--- src/rtl/issue_pkg.sv ---
// Shared types for the issue select stage: the micro-op record and register-type codes.
package issue_pkg;

  localparam int ISSUE_PREG_W = 7;

  localparam logic [1:0] RT_FIX = 2'b00;
  localparam logic [1:0] RT_FLT = 2'b01;
  localparam logic [1:0] RT_X   = 2'b10;

  typedef struct packed {
    logic [6:0]              uopc;
    logic [31:0]             inst;
    logic [11:0]             br_mask;
    logic [ISSUE_PREG_W-1:0] pdst;
    logic [ISSUE_PREG_W-1:0] prs1;
    logic [ISSUE_PREG_W-1:0] prs2;
    logic                    ldst_val;
    logic [1:0]              dst_rtype;
    logic [1:0]              lrs1_rtype;
    logic [1:0]              lrs2_rtype;
    logic                    bypassable;
  } uop_t;

  // A uop produces a wakeup only if it writes a real destination register.
  function automatic logic has_wakeup(input uop_t u);
    return u.ldst_val && (u.dst_rtype != RT_X);
  endfunction

endpackage

--- src/rtl/issue_select_age_matrix.sv ---
// Age matrix for oldest-first selection; age_q[i][j]=1 means slot i is older than slot j.
module age_matrix
  import issue_pkg::*;
#(
  parameter int NUM_SLOTS = 8
) (
  input  logic                 clk,
  input  logic                 reset,
  input  logic [NUM_SLOTS-1:0] alloc,
  input  logic [NUM_SLOTS-1:0] request,
  output logic [NUM_SLOTS-1:0] oldest
);

  logic [NUM_SLOTS-1:0] age_q [NUM_SLOTS];
  logic [NUM_SLOTS-1:0] age_d [NUM_SLOTS];
  logic [NUM_SLOTS-1:0] cand;

  always_comb begin
    age_d = age_q;
    for (int i = 0; i < NUM_SLOTS; i++) begin
      for (int j = 0; j < NUM_SLOTS; j++) begin
        if (i == j) begin
          age_d[i][j] = 1'b0;
        end else if (alloc[i]) begin
          // Among same-cycle allocations the lower index is the older one.
          age_d[i][j] = alloc[j] && (j > i);
        end else if (alloc[j]) begin
          age_d[i][j] = 1'b1;
        end
      end
    end
  end

  always_ff @(posedge clk) begin
    if (reset) begin
      age_q <= '{default: '0};
    end else begin
      age_q <= age_d;
    end
  end

  genvar gi, gj;
  generate
    for (gi = 0; gi < NUM_SLOTS; gi++) begin : g_col
      logic [NUM_SLOTS-1:0] older;
      for (gj = 0; gj < NUM_SLOTS; gj++) begin : g_bit
        assign older[gj] = age_q[gj][gi];
      end
      assign cand[gi] = request[gi] & ~|(older & request);
    end
  endgenerate

  // Slots with no recorded ordering (e.g. after reset) tie; the lowest index wins.
  always_comb begin
    logic found;
    found  = 1'b0;
    oldest = '0;
    for (int i = 0; i < NUM_SLOTS; i++) begin
      if (cand[i] && !found) begin
        oldest[i] = 1'b1;
        found     = 1'b1;
      end
    end
  end

endmodule

--- src/rtl/issue_select.sv ---
// Issue select: picks one requesting slot per cycle, registers the uop, and broadcasts wakeups.
// Define ISSUE_SELECT_AGE_EN for oldest-first selection; otherwise the lowest index wins.
module issue_select
  import issue_pkg::*;
#(
  parameter int NUM_SLOTS = 8,
  parameter int PREG_W    = ISSUE_PREG_W
) (
  input  logic                        clk,
  input  logic                        reset,
  input  logic [NUM_SLOTS-1:0]        io_request,
  input  logic [NUM_SLOTS-1:0]        io_alloc,
  input  uop_t [NUM_SLOTS-1:0]        io_slot_uop,
  output logic [NUM_SLOTS-1:0]        io_grant,
  input  logic                        io_kill,
  input  logic                        io_fu_ready,
  output logic                        io_out_valid,
  output uop_t                        io_out_uop,
  output logic                        io_wakeup_valid,
  output logic [PREG_W-1:0]           io_wakeup_pdst
);

  logic [NUM_SLOTS-1:0] sel_oh;
  logic                 can_issue;
  logic                 any_grant;
  uop_t                 sel_uop;

  logic                 out_valid_q, out_valid_d;
  uop_t                 out_uop_q, out_uop_d;
  logic                 wakeup_valid_q, wakeup_valid_d;
  logic [PREG_W-1:0]    wakeup_pdst_q, wakeup_pdst_d;

`ifdef ISSUE_SELECT_AGE_EN
  // A slot being written this cycle cannot request until the next one.
  age_matrix #(.NUM_SLOTS(NUM_SLOTS)) u_age_matrix (
    .clk     (clk),
    .reset   (reset),
    .alloc   (io_alloc),
    .request (io_request & ~io_alloc),
    .oldest  (sel_oh)
  );
`else
  logic [NUM_SLOTS-1:0] unused_alloc;
  assign unused_alloc = io_alloc;

  always_comb begin
    logic found;
    found  = 1'b0;
    sel_oh = '0;
    for (int i = 0; i < NUM_SLOTS; i++) begin
      if (io_request[i] && !found) begin
        sel_oh[i] = 1'b1;
        found     = 1'b1;
      end
    end
  end
`endif

  assign can_issue = (!out_valid_q || io_fu_ready) && !io_kill && !reset;
  assign io_grant  = can_issue ? sel_oh : '0;
  assign any_grant = |io_grant;

  always_comb begin
    sel_uop = '0;
    for (int i = 0; i < NUM_SLOTS; i++) begin
      if (io_grant[i]) sel_uop = io_slot_uop[i];
    end
  end

  always_comb begin
    out_valid_d    = out_valid_q;
    out_uop_d      = out_uop_q;
    wakeup_valid_d = 1'b0;
    wakeup_pdst_d  = wakeup_pdst_q;
    if (io_kill) begin
      out_valid_d = 1'b0;
    end else if (any_grant) begin
      out_valid_d = 1'b1;
      out_uop_d   = sel_uop;
      if (has_wakeup(sel_uop)) begin
        wakeup_valid_d = 1'b1;
        wakeup_pdst_d  = PREG_W'(sel_uop.pdst);
      end
    end else if (io_fu_ready) begin
      out_valid_d = 1'b0;
    end
  end

  always_ff @(posedge clk) begin
    if (reset) begin
      out_valid_q    <= 1'b0;
      out_uop_q      <= '0;
      wakeup_valid_q <= 1'b0;
      wakeup_pdst_q  <= '0;
    end else begin
      out_valid_q    <= out_valid_d;
      out_uop_q      <= out_uop_d;
      wakeup_valid_q <= wakeup_valid_d;
      wakeup_pdst_q  <= wakeup_pdst_d;
    end
  end

  assign io_out_valid    = out_valid_q;
  assign io_out_uop      = out_uop_q;
  assign io_wakeup_valid = wakeup_valid_q;
  assign io_wakeup_pdst  = wakeup_pdst_q;

endmodule

--- config.mk ---
export PLATFORM = asap7
export DESIGN_NAME = issue_select
export DESIGN_NICKNAME = d
export VERILOG_FILES = /design/src/rtl/issue_pkg.sv /design/src/rtl/issue_select_age_matrix.sv /design/src/rtl/issue_select.sv
export SDC_FILE = /design/constraint.sdc
export NUM_CORES = 1
export LEC_CHECK = 0
export BUFFER_PORTS_ARGS = -buffer_cell BUFx2_ASAP7_75t_R
export CAP_MARGIN = 20
export CORE_AREA = 1.5 1.5 24.7 24.9
export CORNER = WC
export DETAILED_ROUTE_END_ITERATION = 8
export DIE_AREA = 0 0 26.2 26.4
export SYNTH_ARGS = -nofsm -noshare
export SYNTH_HDL_FRONTEND = slang
export SYNTH_SLANG_ARGS = --single-unit
--- constraint.sdc ---
# times in ps, capacitances in fF
create_clock -name clk -period 505 [get_ports clk]
set_input_delay 25.25 -clock clk [delete_from_list [all_inputs] [get_ports clk]]
set_output_delay 25.25 -clock clk [all_outputs]
set_load 5 [all_outputs]
==> results.json, run 1 <==
{
  "antenna_left": 0,
  "top_usage_layer": "M2",
  "grt_max_degree": 65,
  "r2r_end": "io_out_uop[78]$_SDFFE_PP0P_",
  "cp-start-kind": "register",
  "diodes": 0,
  "crit_arrival_ps": 581,
  "max_stage_delay_ps": 91,
  "syn-num-nets": 1605,
  "fin_setup_tns_ps": 0,
  "grtUsageTotal_pct": 11.33,
  "synth_seq_cells": 89,
  "drv_cap": 0,
  "end_kind": "register",
  "synthTopCellsByArea": "DFFHQNx1, AO222x2, AO32x1",
  "cts_max_path_buffers": 2,
  "p_sw_share_pct": 33.06,
  "pwr_density_cell_mw_per_mm2": 3005,
  "io_buffers": 748,
  "seqPwrFrac_pct": 35.5,
  "clock-sinks": 89,
  "setup_viol": 0,
  "layout-drive-gt1-share_pct": 64.63,
  "cp_top_family": "simple AND/OR/NAND/NOR gates",
  "rrSetupSlack_ps": 4,
  "start_util_pct": 21.58,
  "min_period_ps": 501.1,
  "grt_pass1_vias": 13660,
  "seq_area_frac_synth_pct": 22.36,
  "wl_per_cell_um": 3.967,
  "layout_commonest_cell": "BUFx2",
  "die_h_um": 26.40,
  "status": "completed",
  "nNetsFinal": 2230,
  "rr_startpoint": "io_out_valid$_SDFFE_PP0P_",
  "gp_congestion": 0.6438,
  "grt_util_m3_pct": 19.63,
  "endpoint": "io_out_uop[78]$_SDFFE_PP0P_",
  "num_vias": 14800,
  "coreArea_um2": 537.9,
  "rsz0062_at_grt": "false",
  "drt-total-wl_mm": 6.930,
  "avgSynthCellArea_um2": 0.1228,
  "crit_slowest_cell": "DFFHQNx1",
  "h-tree-depth": 3,
  "syn_to_final_growth_pct": 46.18,
  "pwr-share-clk_pct": 25.9,
  "multi_input_comb_area_um2": 70.38,
  "row_count": 86,
  "remaining_drc_errors": 0,
  "grt_use_m4_pct": 7.219,
  "use_m2_pct": 22.37,
  "fill_cells": 2551,
  "drt_iter0_drc": 466,
  "dr.pass1.iters": 5,
  "p_leak_nw": 2140,
  "tightest_slew_ps": 185.5,
  "holdWs_ps": 13.26,
  "pwr-share-comb_pct": 38.6,
  "cp.required_ps": 585,
  "slew_violations": 0,
  "crit_buf_inv": 1,
  "fin_skew_ps": 6.421,
  "worstHoldPathType": "in2reg",
  "p_switching_mw": 0.1686,
  "yosysTopAreaCellShare_pct": 22.36,
  "regArea_um2": 25.95,
  "numCtsBuffers": 9,
  "intPower_mw": 0.3392,
  "cts_tree": "built",
  "ios": 757,
  "mappedNetlistArea_um2": 116.1,
  "reg2reg_depth": 7,
  "clock.fmax_mhz": 1996,
  "period_share_pct": 99.23,
  "grt_pass1_wl_mm": 9.267,
  "clk_latency_ps": 86,
  "min_delay_path_depth": 3,
  "crit_chain": "OR2x6, AND4x2, AND2x4, BUFx6f, AO32x1, OR4x1, OA211x2",
  "critPathMaxFanout": 33,
  "worstSetupPathType": "reg2reg",
  "slew-limit-headroom_pct": 42.02,
  "worstSetupStartpoint": "io_out_valid$_SDFFE_PP0P_",
  "synth_top_cell_by_area": "DFFHQNx1",
  "ir_drop_v": 0.001218,
  "synth.distinct_cells": 33,
  "die_area_um2": 691.7,
  "final_cell_mix": "BUFx2, AO32x1, INVx1, DFFHQNx1, AO22x1",
  "overflow": 0,
  "cts-root-buf": "BUFx8",
  "clk_pin_slew_ps": 32,
  "dp_hpwl_mm": 5.761,
  "yosysWarningCount": 1,
  "viasPerCell": 8.471,
  "hold_violations": 0,
  "synthCells": 945,
  "die_w_um": 26.20,
  "crit_cells": 7
}
-- worst reg2reg max path: stages, from the launching register on --
cell and delay, ps:
DFFHQNx1 91, OR2x6 57, AND4x2 49, AND2x4 38, BUFx6f 34, AO32x1 110, OR4x1 62, OA211x2 55
-- layout make-up --
class	instances	area share, %
Timing Repair Buffer	808	35.85
Multi-Input combinational cell	564	41.47
Clock inverter	7	0.9537
Sequential cell	89	15.29
Clock buffer	9	0.9279
Inverter	98	2.543
Tap cell	172	2.956
-- Yosys cell counts, drive strengths merged --
cell / number
AND2: 24
AO221: 41
AO222: 77
AO21: 15
OA211: 76
AOI21: 1
DFFHQN: 89
OR3: 46
AOI221: 8
AND4: 5
OA21: 9
AND3: 12
NOR3: 9
OAI21: 1
AND5: 1
NAND2: 5
OR2: 1
AO22: 79
BUF: 194
AOI22: 1
OR5: 5
AO32: 115
OR4: 27
INV: 98
NOR2: 6
-- sequential cells by signal, indices dropped and copies added, names as in the netlist --
name / cells
io_out_uop: 80
io_wakeup_pdst: 7
io_out_valid: 1
io_wakeup_valid: 1
-- logic make-up after synthesis --
logic type             Yosys count  synth area share [%]
AND/OR/NAND/NOR                141                 12.01
AO/OA/AOI/OAI                  423                 48.53
flip-flops                      89                 22.36
buffers and inverters          292                 17.11
-- through the flow --
step / util, % / area (um2) / total power [mW] / cells / setup WS [ps]
detailed placement: 30.88 / 166.1 / 0.3819 / 1727 / 27.43
CTS: 31.50 / 169.5 / 0.5119 / 1745 / 12.23
floorplan: - / 116.1 / 0.2941 / 945 / 42.64
global placement: 30.88 / 166.1 / 0.3813 / 1727 / 29.87
finish: 31.55 / 169.7 / 0.5099 / 1747 / 3.910
global route: 31.55 / 169.7 / 0.5255 / 1747 / 1.250
-- how the worst min path moves through the flow --
stage | startpoint | end | slack (ps)
6_report | reset | io_out_uop[7]$_SDFFE_PP0P_ | 13
3_5_place_dp | io_kill | io_out_valid$_SDFFE_PP0P_ | 65
4_1_cts | io_slot_uop[639] | io_out_uop[79]$_SDFFE_PP0P_ | 0.6
5_1_grt | reset | io_out_uop[7]$_SDFFE_PP0P_ | 10
3_3_place_gp | io_kill | io_out_valid$_SDFFE_PP0P_ | 65
2_1_floorplan | io_kill | io_out_valid$_SDFFE_PP0P_ | 36
-- power by group through the flow --
stage	Clock (mW)	Sequential [mW]	Combinational [mW]
floorplan	0	0.187	0.107
global placement	0	0.187	0.194
detailed placement	0	0.187	0.195
CTS	0.135	0.181	0.196
global route	0.140	0.182	0.204
finish	0.132	0.181	0.197
-- routing by layer --
| metal | up-vias | routed length, um |
|---|---|---|
| M4 | 514 | 1336 |
| M6 | 2 | 2 |
| M3 | 1912 | 2735 |
| M5 | 6 | 731 |
| M1 | 5082 | - |
| M7 | - | 2 |
| M2 | 7282 | 2121 |
-- timing repair --
item	CTS	global route
hold buffers	2	1
setup buffers	0	1
hold endpoints to repair	1	1
endpoints found under the setup margin	0	3
resized for setup	0	1
Note: power is estimated with default switching activity, not from simulation.
==> run 2, diff against run 1 <==
- SETUP_SLACK_MARGIN: default -> 15.0
==> run 2 against run 1 <==
Effect of this change: count of clock-buffer cells in the layout is the same; clock power is essentially flat; total power grew 0.15%; combinational power is essentially flat; sequential cell count is the same; worst hold slack gained 0.65 ps; sequential power is essentially flat; critical path type unchanged.
==> results.json, run 2 (synthesized netlist as in run 1, its figures left out) <==
{
  "status": "completed",
  "tightest_slew_ps": 185.0,
  "dr.pass1.iters": 4,
  "remaining_drc_errors": 0,
  "final_cell_mix": "BUFx2, AO32x1, INVx1, DFFHQNx1, AO22x1",
  "grtUsageTotal_pct": 11.33,
  "clk_pin_slew_ps": 33,
  "cp-start-kind": "register",
  "overflow": 0,
  "p_leak_nw": 2161,
  "clk_latency_ps": 86,
  "cts_tree": "built",
  "grt_pass1_vias": 13670,
  "clock-sinks": 89,
  "min_period_ps": 492.2,
  "nNetsFinal": 2233,
  "dp_cells": 1727,
  "clock.fmax_mhz": 2032,
  "holdWs_ps": 13.91,
  "crit_chain": "OR2x6, AND4x2, AND2x4, BUFx12f, AO32x1, OR4x1, OA211x2",
  "crit_arrival_ps": 572,
  "cp.required_ps": 585,
  "dp_hpwl_mm": 5.761,
  "grt_pass1_wl_mm": 9.268,
  "max_stage_delay_ps": 101,
  "drt_iter0_drc": 546,
  "pwr_density_cell_mw_per_mm2": 2999,
  "start_util_pct": 21.58,
  "die_w_um": 26.20,
  "num_vias": 14920,
  "gp_congestion": 0.6438,
  "syn_to_final_growth_pct": 46.66,
  "finalWorstSetupSlack_ps": 12.81,
  "post-route-util_pct": 31.65,
  "slew_violations": 0,
  "slew-limit-headroom_pct": 42.19,
  "cts-root-buf": "BUFx8",
  "design_area_um2": 170.3,
  "end_kind": "register",
  "crit_slowest_cell": "DFFHQNx1",
  "fill_cells": 2556,
  "numCtsBuffers": 9,
  "rsz0062_at_grt": "true",
  "regArea_um2": 25.95,
  "worstSetupPathType": "reg2reg",
  "layout-drive-gt1-share_pct": 64.89,
  "finalNonFillerCells": 1750,
  "ios": 757,
  "antenna_left": 0,
  "coreArea_um2": 537.9,
  "fin_setup_tns_ps": 0,
  "largest_register_ffs": 80,
  "place_ws_ps": 27.43,
  "die_h_um": 26.40,
  "hold_violations": 0,
  "drv_cap": 0,
  "period_share_pct": 97.46,
  "wl_per_cell_um": 3.977,
  "io_buffers": 748,
  "total_power_mw": 0.5107,
  "cts_max_path_buffers": 2,
  "layout_commonest_cell": "BUFx2",
  "h-tree-depth": 3,
  "multi_input_comb_area_um2": 70.51,
  "viasPerCell": 8.523,
  "fin_skew_ps": 6.899,
  "setup_viol": 0,
  "row_count": 86,
  "ir_drop_v": 0.001215,
  "grt_max_degree": 65,
  "worstHoldPathType": "in2reg",
  "placed_cell_area_um2": 166.1,
  "die_area_um2": 691.7,
  "diodes": 0,
  "critPathMaxFanout": 33,
  "drt-total-wl_mm": 6.959
}
run 2: area by class of cell:
cell class,count,area share (%)
clock inverters,7,0.9506
flip-flops and latches,89,15.24
multi-input cells,565,41.41
clock buffers,9,0.9249
well taps,172,2.946
repair buffers,810,35.99
inverters,98,2.535
run 2: per-layer routing:
layer / GRT usage, % / wire length [um] / vias up
M1: - / - / 5089
M2: 22.36 / 2214 / 7509
M3: 19.64 / 2757 / 1819
M4: 7.219 / 1260 / 494
M5: 7.172 / 723 / 2
M6: 0 / 0 / 2
M7: 0 / 2 / -
run 2: what timing repair did:
action	in CTS	in global routing
setup endpoints to repair	1	22
resized for setup	1	8
setup buffers	0	3
hold buffers	2	1
hold endpoints to repair	1	1
cloned	0	1
pin swaps	1	5
run 2: where the power goes:
group	total (mW)	internal (mW)	leakage [nW]	switching [mW]
clock network	0.132	0.0566	44.9	0.0753
registers	0.181	0.178	240	0.00331
logic	0.197	0.105	1880	0.0904
total	0.511	0.339	2160	0.169
run 2: critical path, delay by kind of cell, from the launching register on:
kind                   cells  cell delay, ps
and+or+nand+nor            4             197
AOI/OAI and AO/OA          2             130
DFF                        1             101
buffers and inverters      1              30
run 2: path summary, 6_finish.rpt:
| path | startpoint | endpoint | slack, ps | depth (start not counted) |
|---|---|---|---|---|
| setup / recovery | io_out_valid$_SDFFE_PP0P_ | io_out_uop[78]$_SDFFE_PP0P_ | 13 | 7 |
| hold / removal | reset | io_out_uop[7]$_SDFFE_PP0P_ | 14 | 3 |
| setup reg to reg | io_out_valid$_SDFFE_PP0P_ | io_out_uop[78]$_SDFFE_PP0P_ | 13 | 7 |
| hold reg to reg | io_wakeup_pdst[1]$_SDFFE_PP0P_ | io_wakeup_pdst[1]$_SDFFE_PP0P_ | 95 | 1 |
